==> config.mk <==
export PLATFORM = asap7
export DESIGN_NAME = fixed_addsub_scheduler
export DESIGN_NICKNAME = d
export VERILOG_FILES = /design/src/rtl/fixed_arith_pkg.sv /design/src/rtl/fixed_addsub_core.sv /design/src/rtl/fixed_addsub_scheduler.sv
export SDC_FILE = /design/constraint.sdc
export NUM_CORES = 1
export LEC_CHECK = 0
export BUFFER_PORTS_ARGS = -buffer_cell BUFx3_ASAP7_75t_R
export CORE_MARGIN = 1.2
export CORE_UTILIZATION = 48
export CORNER = WC
export DETAILED_ROUTE_END_ITERATION = 10
export GPL_ROUTABILITY_DRIVEN = 0
export PLACE_DENSITY = 0.78
export SKIP_CTS_REPAIR_TIMING = 1
export SLEW_MARGIN = 10
export SYNTH_ARGS = -nofsm -noshare
export SYNTH_HDL_FRONTEND = slang
export SYNTH_SLANG_ARGS = --single-unit
==> constraint.sdc <==
# times in ps, capacitances in fF
create_clock -name clk -period 680 [get_ports clk]
set_input_delay 68 -clock clk [delete_from_list [all_inputs] [get_ports clk]]
set_output_delay 68 -clock clk [all_outputs]
set_load 2 [all_outputs]
==> src/rtl/fixed_arith_pkg.sv <==
// Shared types and constant helpers for the fixed-point add/subtract scheduler.
package fixed_arith_pkg;

    // Opcode carried with every request: 0 adds, 1 subtracts b from a.
    typedef enum logic {
        OP_ADD = 1'b0,
        OP_SUB = 1'b1
    } fixed_op_t;

    // Width of a requester index; never narrower than one bit.
    function automatic int idw_of(input int n_req);
        return (n_req > 1) ? $clog2(n_req) : 1;
    endfunction

    // Largest representable signed value for a given width (0x7F.. pattern).
    function automatic longint sat_max(input int bits);
        return (longint'(1) <<< (bits - 1)) - longint'(1);
    endfunction

    // Smallest representable signed value for a given width (0x80.. pattern).
    function automatic longint sat_min(input int bits);
        return -(longint'(1) <<< (bits - 1));
    endfunction

endpackage

==> src/rtl/fixed_addsub_core.sv <==
// Registered signed add/subtract with tag pass-through, overflow flag and
// optional saturation. The output register is the second pipeline stage.
module fixed_addsub_core
    import fixed_arith_pkg::*;
#(
    parameter int    BITS      = 8,
    parameter string PRECISION = "FIXED_4_4",
    parameter int    SATURATE  = 0,
    parameter int    IDW       = 2
) (
    input  logic                   clk,
    input  logic                   rst_n,
    input  logic                   i_in_valid,
    output logic                   o_in_ready,
    input  logic [IDW-1:0]         i_in_id,
    input  fixed_op_t              i_in_op,
    input  logic signed [BITS-1:0] i_in_a,
    input  logic signed [BITS-1:0] i_in_b,
    output logic                   o_out_valid,
    input  logic                   i_out_ready,
    output logic [IDW-1:0]         o_out_id,
    output logic signed [BITS-1:0] o_out_c,
    output logic                   o_out_ovf
);

    localparam logic signed [BITS-1:0] C_MAX = BITS'(sat_max(BITS));
    localparam logic signed [BITS-1:0] C_MIN = BITS'(sat_min(BITS));

    // The format label only documents how callers interpret the bits.
    generate
        if (PRECISION == "") begin : g_unlabelled_format
        end
    endgenerate

    // Reduce a BITS+1 wide result to BITS: clamp when saturating, else wrap.
    function automatic logic signed [BITS-1:0] f_saturate(input logic signed [BITS:0] s);
        if ((SATURATE != 0) && (s[BITS] ^ s[BITS-1])) begin
            return s[BITS] ? C_MIN : C_MAX;
        end
        return s[BITS-1:0];
    endfunction

    logic                   w_in_ready;
    logic signed [BITS:0]   w_sum;
    logic                   w_ovf;
    logic signed [BITS-1:0] w_c;

    logic                   r_vld_p2;
    logic [IDW-1:0]         r_id_p2;
    logic signed [BITS-1:0] r_c_p2;
    logic                   r_ovf_p2;

    // The register can take a new op when empty or when its result leaves now.
    assign w_in_ready = !r_vld_p2 || i_out_ready;

    // One extra bit of headroom makes overflow a simple sign-bit disagreement.
    always_comb begin
        w_sum = '0;
        if (i_in_op == OP_SUB) begin
            w_sum = {i_in_a[BITS-1], i_in_a} - {i_in_b[BITS-1], i_in_b};
        end else begin
            w_sum = {i_in_a[BITS-1], i_in_a} + {i_in_b[BITS-1], i_in_b};
        end
        w_ovf = w_sum[BITS] ^ w_sum[BITS-1];
        w_c   = f_saturate(w_sum);
    end

    // ---- stage 2: result register; held bit-stable while backpressured ----
    always_ff @(posedge clk or negedge rst_n) begin
        if (!rst_n) begin
            r_vld_p2 <= 1'b0;
            r_id_p2  <= '0;
            r_c_p2   <= '0;
            r_ovf_p2 <= 1'b0;
        end else if (w_in_ready) begin
            r_vld_p2 <= i_in_valid;
            if (i_in_valid) begin
                r_id_p2  <= i_in_id;
                r_c_p2   <= w_c;
                r_ovf_p2 <= w_ovf;
            end
        end
    end

    assign o_in_ready  = w_in_ready;
    assign o_out_valid = r_vld_p2;
    assign o_out_id    = r_id_p2;
    assign o_out_c     = r_c_p2;
    assign o_out_ovf   = r_ovf_p2;

endmodule

==> src/rtl/fixed_addsub_scheduler.sv <==
// Round-robin front end sharing one registered add/subtract core among
// N_REQ requesters; results come back tagged with the requester index.
module fixed_addsub_scheduler
    import fixed_arith_pkg::*;
#(
    parameter int    BITS      = 8,
    parameter string PRECISION = "FIXED_4_4",
    parameter int    N_REQ     = 4,
    parameter int    SATURATE  = 0,
    localparam int   IDW       = idw_of(N_REQ)
) (
    input  logic                    clk,
    input  logic                    rst_n,
    input  logic [N_REQ-1:0]        req_valid,
    output logic [N_REQ-1:0]        req_ready,
    input  logic [N_REQ-1:0]        req_op,
    input  logic [N_REQ*BITS-1:0]   req_a,
    input  logic [N_REQ*BITS-1:0]   req_b,
    output logic                    res_valid,
    input  logic                    res_ready,
    output logic [IDW-1:0]          res_id,
    output logic signed [BITS-1:0]  res_c,
    output logic                    res_ovf
);

    logic                   w_gnt_found;
    logic [IDW-1:0]         w_gnt_idx;
    logic                   w_core_ready;
    logic                   w_s1_adv;
    logic                   w_accept;

    logic [IDW-1:0]         r_last_grant;
    logic                   r_vld_p1;
    logic [IDW-1:0]         r_id_p1;
    fixed_op_t              r_op_p1;
    logic signed [BITS-1:0] r_a_p1;
    logic signed [BITS-1:0] r_b_p1;

    // Search for the first valid requester starting one past the last grant.
    always_comb begin
        logic [IDW:0] v_sum;
        v_sum       = '0;
        w_gnt_found = 1'b0;
        w_gnt_idx   = '0;
        for (int k = 1; k <= N_REQ; k++) begin
            v_sum = {1'b0, r_last_grant} + (IDW+1)'(k);
            if (v_sum >= (IDW+1)'(N_REQ)) begin
                v_sum = v_sum - (IDW+1)'(N_REQ);
            end
            if (!w_gnt_found && req_valid[v_sum[IDW-1:0]]) begin
                w_gnt_found = 1'b1;
                w_gnt_idx   = v_sum[IDW-1:0];
            end
        end
    end

    // Stage 1 moves when empty or when the core takes its op this cycle;
    // ready is forced low while reset is asserted.
    always_comb begin
        w_s1_adv  = !r_vld_p1 || w_core_ready;
        w_accept  = rst_n && w_gnt_found && w_s1_adv;
        req_ready = '0;
        if (w_accept) begin
            req_ready = N_REQ'(1) << w_gnt_idx;
        end
    end

    // Arbitration pointer and stage-1 occupancy; the pointer moves only on accepts.
    always_ff @(posedge clk or negedge rst_n) begin
        if (!rst_n) begin
            r_last_grant <= IDW'(N_REQ - 1);
            r_vld_p1     <= 1'b0;
        end else begin
            if (w_accept) begin
                r_last_grant <= w_gnt_idx;
            end
            if (w_s1_adv) begin
                r_vld_p1 <= w_accept;
            end
        end
    end

    // ---- stage 1: issue register, loaded from the granted requester ----
    always_ff @(posedge clk) begin
        if (w_accept) begin
            r_id_p1 <= w_gnt_idx;
            r_op_p1 <= fixed_op_t'(req_op[w_gnt_idx]);
            r_a_p1  <= req_a[w_gnt_idx*BITS +: BITS];
            r_b_p1  <= req_b[w_gnt_idx*BITS +: BITS];
        end
    end

    fixed_addsub_core #(
        .BITS      (BITS),
        .PRECISION (PRECISION),
        .SATURATE  (SATURATE),
        .IDW       (IDW)
    ) u_core (
        .clk         (clk),
        .rst_n       (rst_n),
        .i_in_valid  (r_vld_p1),
        .o_in_ready  (w_core_ready),
        .i_in_id     (r_id_p1),
        .i_in_op     (r_op_p1),
        .i_in_a      (r_a_p1),
        .i_in_b      (r_b_p1),
        .o_out_valid (res_valid),
        .i_out_ready (res_ready),
        .o_out_id    (res_id),
        .o_out_c     (res_c),
        .o_out_ovf   (res_ovf)
    );

endmodule

==> results.md, run 1 <==
- PortBufs: 90
- Final setup violation count: 0
- Seq/Total Area, Yosys: 28.22%
- CTS Buffer Depth: 2
- Routed WL per cell: 1.679 um
- Synthesis warning total: 1
- Fin worst setup slack: 17.45 ps
- Num rows: 33
- Pin count of the biggest net entering global routing: 28
- Share of layout cells above drive strength 1: 50.12%
- Critical path type: reg -> reg
- Ys flop type: DFFHQNx1
- DRT Pass-1 Iters: 4
- Tot GR Track Use: 7.714%
- Peak supply drop: 0.001922 V
- First-pass GRT wire length: 1389 um
- CTS tree: built
- Final Skew: 9.358 ps
- Post-detail-place hpwl: 698.1 um
- Die Wd: 11.50 um
- Fin crit share: 97.43%
- Gr ovfl total: 0
- Starting Density: 49.52%
- Number of vias per cell: 6.341
- Setup crit start kind: register
- N_diodes: 0
- Worst-path maximum fanout: 3
- Final core area utilization: 63.31%
- Residual DRC: 0
- Fin crit period: 662.5 ps
- Number of synthesized register bits: 34
- Ports: 91
- PD cells: 6728 nW/um2
- Mapped cell area: 39.79 um2
- Post-layout net count: 509
- Critical Path RT: 728 ps
- H-Tree Depth: 2
- Worst Tran Pin Value: 256.5 ps
- DRT Wirelength: 838 um
- Number of global-route vias before repair: 3060
- Clock sink count: 34
- LEAKAGE: 537.5 nW
- DP Worst Slack: -0.5989 ps
- Hold Fails Final Rpt: 0
- Fin. max-slew vios: 0
- Clock-pin transition on the worst setup and hold timing paths: 54 ps
- Via count: 3164
- Layout fillers: 465
- Worst hold-check path type: in -> reg
- Yosys cell types: 40
- Area growth from synthesis to layout: 27.85%
- Synth Area per Inst: 0.1240 um2
- Die area: 132.3 um2
- Status: finished clean
- Critical path arrival: 711 ps
- CORE AREA: 80.35 um2
- Maximum clock rate: 1509 MHz
- Maxcap violations: 0
- Syn Inst Count: 321
- Num CTS Buffers: 5
- Ys async rst share: 44.12%
- Root Buffer: BUFx2
- Worst-Skew Late Latency: 81 ps
- Worst setup EP type: register
- Initial detailed-routing violation count: 82
- Hold slack final: 12.00 ps
- Final ANT Viol Nets: 0
- Worst slew margin: 19.84%
- DIE HEIGHT: 11.50 um
[per-stage QoR]
stage	power [mW]	TNS, ps	area, um2	cells
floorplan	0.2799	-1.799	40.49	335
global placement	0.3096	0	49.40	481
detailed placement	0.3129	-0.5989	49.40	481
CTS	0.3369	-7.672	50.01	489
global route	0.3584	-4.435	50.87	499
finish	0.3422	0	50.87	499
[state kept, by name, summed over array words and instances, names as in the netlist]
| signal | flops |
|---|---|
| r_a_p1 | 8 |
| r_b_p1 | 8 |
| r_id_p1 | 2 |
| r_last_grant | 2 |
| r_op_p1 | 1 |
| r_vld_p1 | 1 |
| u_core.o_out_c | 8 |
| u_core.o_out_id | 2 |
| u_core.o_out_ovf | 1 |
| u_core.o_out_valid | 1 |
[critical path: stages, from the launching register on]
cell	delay, ps
DFFHQNx1	103
BUFx6f	39
NAND2x2	17
AND2x2	33
XNOR2x2	57
FAx1	52
INVx1	36
AND3x1	32
OA33x2	60
AO221x1	57
AO211x2	38
OA211x2	56
AND4x1	30
AOI221x1	20
[path summary, 6_finish.rpt]
kind	cells after the start	endpoint	startpoint	slack [ps]
max in group asynchronous	5	u_core.o_out_c[7]$_DFFE_PN0P_	rst_n	554
hold / removal	2	r_b_p1[2]$_DFFE_PP_	req_b[18]	12
setup / recovery	13	u_core.o_out_ovf$_DFFE_PN0P_	r_b_p1[0]$_DFFE_PP_	17
setup reg to reg	13	u_core.o_out_ovf$_DFFE_PN0P_	r_b_p1[0]$_DFFE_PP_	17
min in group asynchronous	4	r_last_grant[0]$_DFFE_PN1P_	rst_n	27
hold reg to reg	1	r_id_p1[0]$_DFFE_PP_	r_id_p1[0]$_DFFE_PP_	82
[Yosys cell counts (2+ instances only)]
library cell | count | area share [%]
AOI21x1 | 6 | 1.8
AO221x1 | 14 | 5.1
DFFHQNx1 | 19 | 14
MAJx2 | 2 | 0.66
DFFASRHQNx1 | 15 | 14
BUFx2 | 15 | 2.7
XOR2x2 | 5 | 2.0
XNOR2x1 | 4 | 1.8
OR2x2 | 14 | 3.1
INVx1 | 31 | 3.4
AO32x1 | 2 | 0.59
OAI21x1 | 5 | 1.5
NOR2x1 | 10 | 2.2
OA21x2 | 9 | 2.3
OR3x1 | 16 | 3.5
AND2x2 | 40 | 8.8
AND3x1 | 7 | 1.5
AO21x1 | 32 | 7.0
XNOR2x2 | 9 | 3.6
OA211x2 | 11 | 3.2
AO22x1 | 13 | 4.3
AND4x1 | 4 | 1.0
FAx1 | 2 | 1.0
NAND2x1 | 19 | 4.2
BUFx6f | 2 | 0.73
[cell families (layout without fill, tap and decap cells)]
kind of cell | count (synthesis) | count (layout) | synth area share, %
adder cells (fa/ha/maj) | 4 | 4 | 1.686
other | 1 | 15 | 0.1099
flip-flops | 34 | 34 | 28.22
AND/OR/NAND/NOR | 116 | 116 | 26.71
buffers and inverters | 49 | 147 | 7.036
AO/OA/AOI/OAI | 99 | 99 | 28.84
XOR/XNOR | 18 | 18 | 7.402
[metal layers]
layer	wire (um)	GRT usage (%)
M2	306	15.75
M3	364	13.76
M4	137	6.040
M5	29	2.702
M6	0	0
M7	0	0
[cells in the final DEF, fill, tap and decap left out, types with 2 or more instances in the layout]
| master | netlist | routed |
|---|---|---|
| AND2x2 | 40 | 39 |
| AND3x1 | 7 | 7 |
| AND4x1 | 4 | 4 |
| AO21x1 | 32 | 32 |
| AO221x1 | 14 | 14 |
| AO22x1 | 13 | 13 |
| AO32x1 | 2 | 2 |
| AOI21x1 | 6 | 6 |
| BUFx2 | 15 | 21 |
| BUFx3 | 0 | 90 |
| DFFASRHQNx1 | 15 | 15 |
| DFFHQNx1 | 19 | 19 |
| FAx1 | 2 | 2 |
| INVx1 | 31 | 30 |
| INVx2 | 1 | 2 |
| INVx3 | 0 | 2 |
| MAJx2 | 2 | 2 |
| NAND2x1 | 19 | 18 |
| NOR2x1 | 10 | 10 |
| OA211x2 | 11 | 11 |
| OA21x2 | 9 | 9 |
| OAI21x1 | 5 | 5 |
| OR2x2 | 14 | 14 |
| OR3x1 | 16 | 16 |
| TIEHIx1 | 1 | 15 |
| XNOR2x1 | 4 | 4 |
| XNOR2x2 | 9 | 9 |
| XOR2x2 | 5 | 5 |
[power breakdown]
part           switching, mW  internal, mW
combinational         0.0964         0.130
sequential            0.0171        0.0736
clock                 0.0172       0.00773
[area by class of cell]
cell class | instances | area (um2) | area share (%)
inverters | 32 | 1.429 | 2.809
well taps | 66 | 1.925 | 3.783
multi-input cells | 237 | 25.84 | 50.79
tie cells | 15 | 0.6561 | 1.290
clock inverters | 3 | 0.2479 | 0.4872
clock buffers | 5 | 0.3645 | 0.7165
flip-flops and latches | 34 | 11.23 | 22.07
repair buffers | 107 | 9.185 | 18.06
(Power assumes the default switching activity.)
==> inputs of run 2 (changes only) <==
--- a/config.mk
+++ b/config.mk
@@ -6,12 +6,15 @@
 export NUM_CORES = 1
 export LEC_CHECK = 0
 export BUFFER_PORTS_ARGS = -buffer_cell BUFx3_ASAP7_75t_R
+export CELL_PAD_IN_SITES_DETAIL_PLACEMENT = 0
+export CELL_PAD_IN_SITES_GLOBAL_PLACEMENT = 2
+export CORE_ASPECT_RATIO = 0.9
 export CORE_MARGIN = 1.2
-export CORE_UTILIZATION = 48
+export CORE_UTILIZATION = 30
 export CORNER = WC
 export DETAILED_ROUTE_END_ITERATION = 10
 export GPL_ROUTABILITY_DRIVEN = 0
-export PLACE_DENSITY = 0.78
+export PLACE_DENSITY = 0.79
 export SKIP_CTS_REPAIR_TIMING = 1
 export SLEW_MARGIN = 10
 export SYNTH_ARGS = -nofsm -noshare
==> run 2 against run 1 <==
Against the previous run:
- first-iteration DRC count decreased by 2.4%
- critical path depth unchanged
- clock power increased by 75%
- cell count grew 2.0%
- via count fell by 0.79%
- non-clock buffer count down 2
- hold slack worse by 4.8 ps
- sequential share of layout area is 0.34 points lower
- count of clock-buffer cells in the layout rose by 2
- register-to-register slack better by 2 ps
- wire length rose by 10%
- die area rose by 46%
- critical path type unchanged
==> results.md, run 2 (synthesized netlist as in run 1, its figures left out) <==
- Status: finished clean
- Most numerous cell on the critical path: AND4x1
- DRT Wirelength: 924 um (+10%)
- Residual DRC: 0 (unchanged)
- Critical Path RT: 727 ps (about the same)
- Critical path type: reg -> reg
- Worst-Skew Late Latency: 80 ps (about the same)
- Layout fillers: 660 (+42%)
- RR Endpoint: u_core.o_out_ovf$_DFFE_PN0P_
- Setup crit start kind: register
- Gr ovfl total: 0 (unchanged)
- Worst hold-check path type: in -> async
- CTS tree: built
- Clock sink count: 34 (unchanged)
- Worst setup EP type: register
- Root Buffer: BUFx4
- Worst-path maximum fanout: 3 (unchanged)
- Via count: 3139 (-0.79%)
- Maximum clock rate: 1513 MHz (+0.26%)
- CTS Buffer Depth: 2 (unchanged)
- Die area: 193.7 um2 (+46%)
- DP Worst Slack: 4.347 ps (+4.946 ps)
- CORE AREA: 127.4 um2 (+59%)
- Starting Density: 31.24% (-18 points)
- Fin worst setup slack: 19.17 ps (+1.719 ps)
- Share of layout cells above drive strength 1: 49.65% (-0.46 points)
- PD cells: 6995 nW/um2 (+4.0%)
- Peak supply drop: 0.001723 V (-10%)
- R2R depth: 13 (unchanged)
- Number of vias per cell: 6.167 (-2.7%)
- CP peak stage delay: 96 ps (-7 ps)
- Final core area utilization: 40.56% (-23 points)
- CP max stage cell: DFFHQNx1
- Tot GR Track Use: 5.819% (-1.9 points)
- Routed WL per cell: 1.815 um (+8.1%)
- Pin count of the biggest net entering global routing: 28 (unchanged)
- Clock-pin transition on the worst setup and hold timing paths: 36 ps (-18 ps)
- H-Tree Depth: 2 (unchanged)
- Final setup violation count: 0 (unchanged)
- Worst slew margin: 18.41% (-1.4 points)
- Fin crit share: 97.18% (-0.25 points)
- Worst Tran Pin Value: 261.1 ps (+4.569 ps)
- Post-detail-place hpwl: 780.3 um (+12%)
- Die Wd: 14.54 um (+26%)
- Commonest non-fill, non-tap cell in the layout: BUFx3
- Num CTS Buffers: 5 (unchanged)
- Fin crit period: 660.8 ps (-1.720 ps)
- Setup_tns: 0 ps (unchanged)
- Most frequent cells in the layout: 91 x BUFx3, 39 x AND2x2, 32 x AO21x1
- Design Power: 361.3 uW (+5.6%)
- Critical path arrival: 708 ps (-3 ps)
- Final Skew: 5.854 ps (-3.505 ps)
- Unrepaired setup endpoints after global routing: false
- LEAKAGE: 550.6 nW (+2.4%)
- Crit path cell chain: BUFx6f, NAND2x1, AND2x2, XNOR2x2, FAx1, INVx1, AND4x1, OA33x2, AO221x1, AO211x2, OA211x2, AND4x1, AOI221x1
- DIE HEIGHT: 13.33 um (+16%)
- DRT Pass-1 Iters: 4 (unchanged)
- Maxcap violations: 0 (unchanged)
- Final ANT Viol Nets: 0 (unchanged)
- N_diodes: 0 (unchanged)
- Ports: 91 (unchanged)
- Initial detailed-routing violation count: 80 (-2.4%)
- PortBufs: 90 (unchanged)
- Worst r2r src: r_b_p1[0]$_DFFE_PP_
- Num rows: 39 (+18%)
- Hold Fails Final Rpt: 0 (unchanged)
- First-pass GRT wire length: 1478 um (+6.4%)
- Area growth from synthesis to layout: 29.83%
- Hold slack final: 7.152 ps (-4.849 ps)
- Post-layout net count: 507 (-0.39%)
- Fin. max-slew vios: 0 (unchanged)
- Number of global-route vias before repair: 2986 (-2.4%)
- Worst reg2reg setup slack: 19 ps (+2 ps)
==> run 2: metal layers <==
| metal | routed length (um) | global-route usage [%] | vias to the layer above |
|---|---|---|---|
| M2 | 402 | 13.33 | 1630 |
| M3 | 360 | 9.533 | 167 |
| M4 | 139 | 4.879 | 28 |
| M7 | 0 | 0 | - |
| M1 | - | - | 1314 |
| M6 | 0 | 0 | 0 |
| M5 | 21 | 1.105 | 0 |
==> run 2: worst max path at each step <==
stage	from	end	slack, ps	cells past startpoint
finish	r_b_p1[0]$_DFFE_PP_	u_core.o_out_ovf$_DFFE_PN0P_	19	13
global route	r_b_p1[0]$_DFFE_PP_	u_core.o_out_ovf$_DFFE_PN0P_	0.6	13
CTS	r_b_p1[0]$_DFFE_PP_	u_core.o_out_ovf$_DFFE_PN0P_	-0.01	13
detailed placement	r_b_p1[0]$_DFFE_PP_	u_core.o_out_ovf$_DFFE_PN0P_	4	13
global placement	r_b_p1[0]$_DFFE_PP_	u_core.o_out_ovf$_DFFE_PN0P_	11	13
floorplan	r_op_p1$_DFFE_PP_	u_core.o_out_ovf$_DFFE_PN0P_	-2	13
==> run 2: cell type report <==
cell class,instances,area [um2],share of cell area [%]
timing repair buffer,105,9.054,17.53
sequential,34,11.23,21.73
clock buffer,7,1.123,2.173
tap,78,2.274,4.403
clock inverter,1,0.1166,0.2258
tie,15,0.6561,1.270
multi-input combinational,237,25.78,49.90
inverter,32,1.429,2.766
==> run 2: stage by stage <==
step	instance area [um2]	std cells
finish	51.66	509
global route	51.66	509
CTS	51.06	502
detailed placement	49.82	494
global placement	49.82	494
floorplan	40.49	335
==> run 2: critical path: cells and delay by family, from the launching register on <==
kind	cells	cell delay, ps
XOR/XNOR	1	56
flip-flops	1	96
AND/OR/NAND/NOR	4	117
adder cells (fa/ha/maj)	1	55
AO/OA/AOI/OAI	5	228
buffers and inverters	2	75
==> run 2: power breakdown <==
part	switching, mW	internal, mW	total [mW]
clock	0.0171	0.0267	0.0438
combinational	0.0965	0.130	0.227
sequential	0.0169	0.0738	0.0908
total	0.131	0.230	0.361
==> inputs of run 3 (changes only) <==
--- a/config.mk
+++ b/config.mk
@@ -6,6 +6,7 @@
 export NUM_CORES = 1
 export LEC_CHECK = 0
 export BUFFER_PORTS_ARGS = -buffer_cell BUFx3_ASAP7_75t_R
+export CAP_MARGIN = 20
 export CELL_PAD_IN_SITES_DETAIL_PLACEMENT = 0
 export CELL_PAD_IN_SITES_GLOBAL_PLACEMENT = 2
 export CORE_ASPECT_RATIO = 0.9
==> constraint.sdc (replaced) <==
# times in ps, capacitances in fF
create_clock -name clk -period 680 [get_ports clk]
set_input_delay 0 -clock clk [delete_from_list [all_inputs] [get_ports clk]]
set_output_delay 0 -clock clk [all_outputs]
set_load 2 [all_outputs]
==> run 3 against run 2 <==
Against the previous run:
- sequential power about the same
- largest cell class unchanged
- sequential share of layout area decreased by 0.83 points
- clock power decreased by 23%
- the flow now finishes with violations (negative hold slack)
==> results.md, run 3 (synthesized netlist as in run 1, its figures left out) <==
- Worst Tran Pin Value: 254.5 ps (-6.533 ps)
- Routed WL per cell: 1.736 um (-4.4%)
- Post-detail-place hpwl: 779.6 um (about the same)
- Ports: 91 (unchanged)
- Number of global-route vias before repair: 3073 (+2.9%)
- Critical Path RT: 726 ps (about the same)
- CTS tree: built
- First-pass GRT wire length: 1492 um (+0.95%)
- Fin. max-slew vios: 0 (unchanged)
- Peak supply drop: 0.001363 V (-21%)
- Wl on M2: 404 um (+0.50%)
- Worst setup EP type: register
- Fin crit period: 659.3 ps (-1.563 ps)
- Initial detailed-routing violation count: 77 (-3.8%)
- Tot GR Track Use: 5.887% (+0.068 points)
- DR WL M3: 375 um (+4.2%)
- Via count: 3272 (+4.2%)
- N_diodes: 0 (unchanged)
- Hold Fails Final Rpt: 5 (+5)
- H-Tree Depth: 2 (unchanged)
- Num CTS Buffers: 5 (unchanged)
- Commonest non-fill, non-tap cell in the layout: BUFx3
- Status: complete, but fails checks
- Inst Count DP: 493 (-0.20%)
- Clock-pin transition on the worst setup and hold timing paths: 31 ps (-5 ps)
- CORE AREA: 127.4 um2 (unchanged)
- LEAKAGE: 572.5 nW (+4.0%)
- DRT Pass-1 Iters: 6 (+2)
- Maximum clock rate: 1517 MHz (+0.24%)
- Area growth from synthesis to layout: 34.99%
- Final ANT Viol Nets: 0 (unchanged)
- Most frequent cells in the layout: 90 x BUFx3, 48 x BUFx2, 39 x AND2x2
- Die Wd: 14.54 um (unchanged)
- Starting Density: 31.24% (unchanged)
- Design Power: 354.3 uW (-1.9%)
- Critical path arrival: 705 ps (-3 ps)
- Post-layout net count: 540 (+6.5%)
- DRT Wirelength: 941 um (+1.8%)
- Final Skew: 4.346 ps (-1.508 ps)
- Pin count of the biggest net entering global routing: 28 (unchanged)
- Worst-Skew Late Latency: 79 ps (about the same)
- CTS Buffer Depth: 2 (unchanged)
- Worst hold-check path type: in -> async
- Setup crit start kind: register
- Die area: 193.7 um2 (unchanged)
- DIE HEIGHT: 13.33 um (unchanged)
- Worst slew margin: 20.45% (+2.0 points)
- Failing checks: negative hold slack
- Number of vias per cell: 6.037 (-2.1%)
- Critical path type: reg -> reg
- Fin crit share: 96.95% (-0.23 points)
- Share of layout cells above drive strength 1: 53.23% (+3.6 points)
- Maxcap violations: 0 (unchanged)
- Gr ovfl total: 0 (unchanged)
- M4 WL post-DR: 135 um (-2.9%)
- Clock sink count: 34 (unchanged)
- PortBufs: 90 (unchanged)
- Final setup violation count: 0 (unchanged)
- Fin cells: 542 (+6.5%)
- Num rows: 39 (unchanged)
- PD cells: 6597 nW/um2 (-5.7%)
- Residual DRC: 0 (unchanged)
- Worst-path maximum fanout: 3 (unchanged)
- Root Buffer: BUFx4
- Hold slack final: -0.4999 ps (-7.652 ps)
==> run 3: changes by cell type in the layout (fill, tap and decap cells not counted), sizes merged <==
cell / previous run / this run
INV: 33 / 32
BUF: 112 / 146
==> run 3: worst paths after layout <==
check	cells past startpoint	slack, ps	to	from
worst min-delay path	4	-0.5	u_core.o_out_id[1]$_DFFE_PN0P_	rst_n
worst max-delay path	13	21	u_core.o_out_ovf$_DFFE_PN0P_	r_b_p1[0]$_DFFE_PP_
worst min register to register	1	84	r_id_p1[0]$_DFFE_PP_	r_id_p1[0]$_DFFE_PP_
max in group asynchronous	4	618	r_last_grant[1]$_DFFE_PN1P_	rst_n
worst max register to register	13	21	u_core.o_out_ovf$_DFFE_PN0P_	r_b_p1[0]$_DFFE_PP_
min in group clk	4	9	r_b_p1[1]$_DFFE_PP_	req_b[9]
==> run 3: metrics by stage <==
stage | hold slack [ps] | setup slack [ps] | setup TNS, ps | util, % | instance area [um2]
after floorplan | -42.84 | -1.799 | -1.799 | - | 40.49
after global placement | 9.963 | 10.86 | 0 | 39.06 | 49.75
after detailed placement | 10.59 | 1.368 | 0 | 39.06 | 49.75
after CTS | -81.86 | -1.950 | -1.950 | 39.77 | 50.65
after global routing | 5.031 | -0.05806 | -0.05806 | 42.17 | 53.71
final | -0.4999 | 20.73 | 0 | 42.17 | 53.71
==> run 3: layer usage <==
layer  track usage (%)  part of all wire (%)  vias to the layer above
M3               9.878                    40                      146
M2               12.95                    43                     1715
M1                   -                     -                     1380
M6                   0                     0                        0
M7                   0                     0                        -
M4               5.021                    14                       31
M5               1.339                   2.8                        0
==> run 3: layout make-up <==
class / count / area [um2]
clock buffer: 8 / 0.9040
fill: 694 / 73.66
multi-input combinational: 237 / 25.78
timing repair buffer: 138 / 11.45
tie: 15 / 0.6561
inverter: 32 / 1.429
tap: 78 / 2.274
sequential: 34 / 11.23
==> run 3: worst max-delay path, stage by stage, from the launching register on <==
cell and delay (ps):
DFFHQNx1 94, BUFx6f 37, NAND2x1 20, AND2x2 35
XNOR2x2 56, FAx1 49, INVx1 37, AND4x1 33
OA33x2 61, AO221x1 57, AO211x2 38, OA211x2 56
AND4x1 30, AOI221x1 23
==> run 3: power breakdown <==
part           leakage (nW)  switching (mW)  internal, mW  total [mW]
combinational           459          0.0968         0.132       0.230
clock                  15.3          0.0152        0.0184      0.0336
sequential             98.5          0.0170        0.0740      0.0911
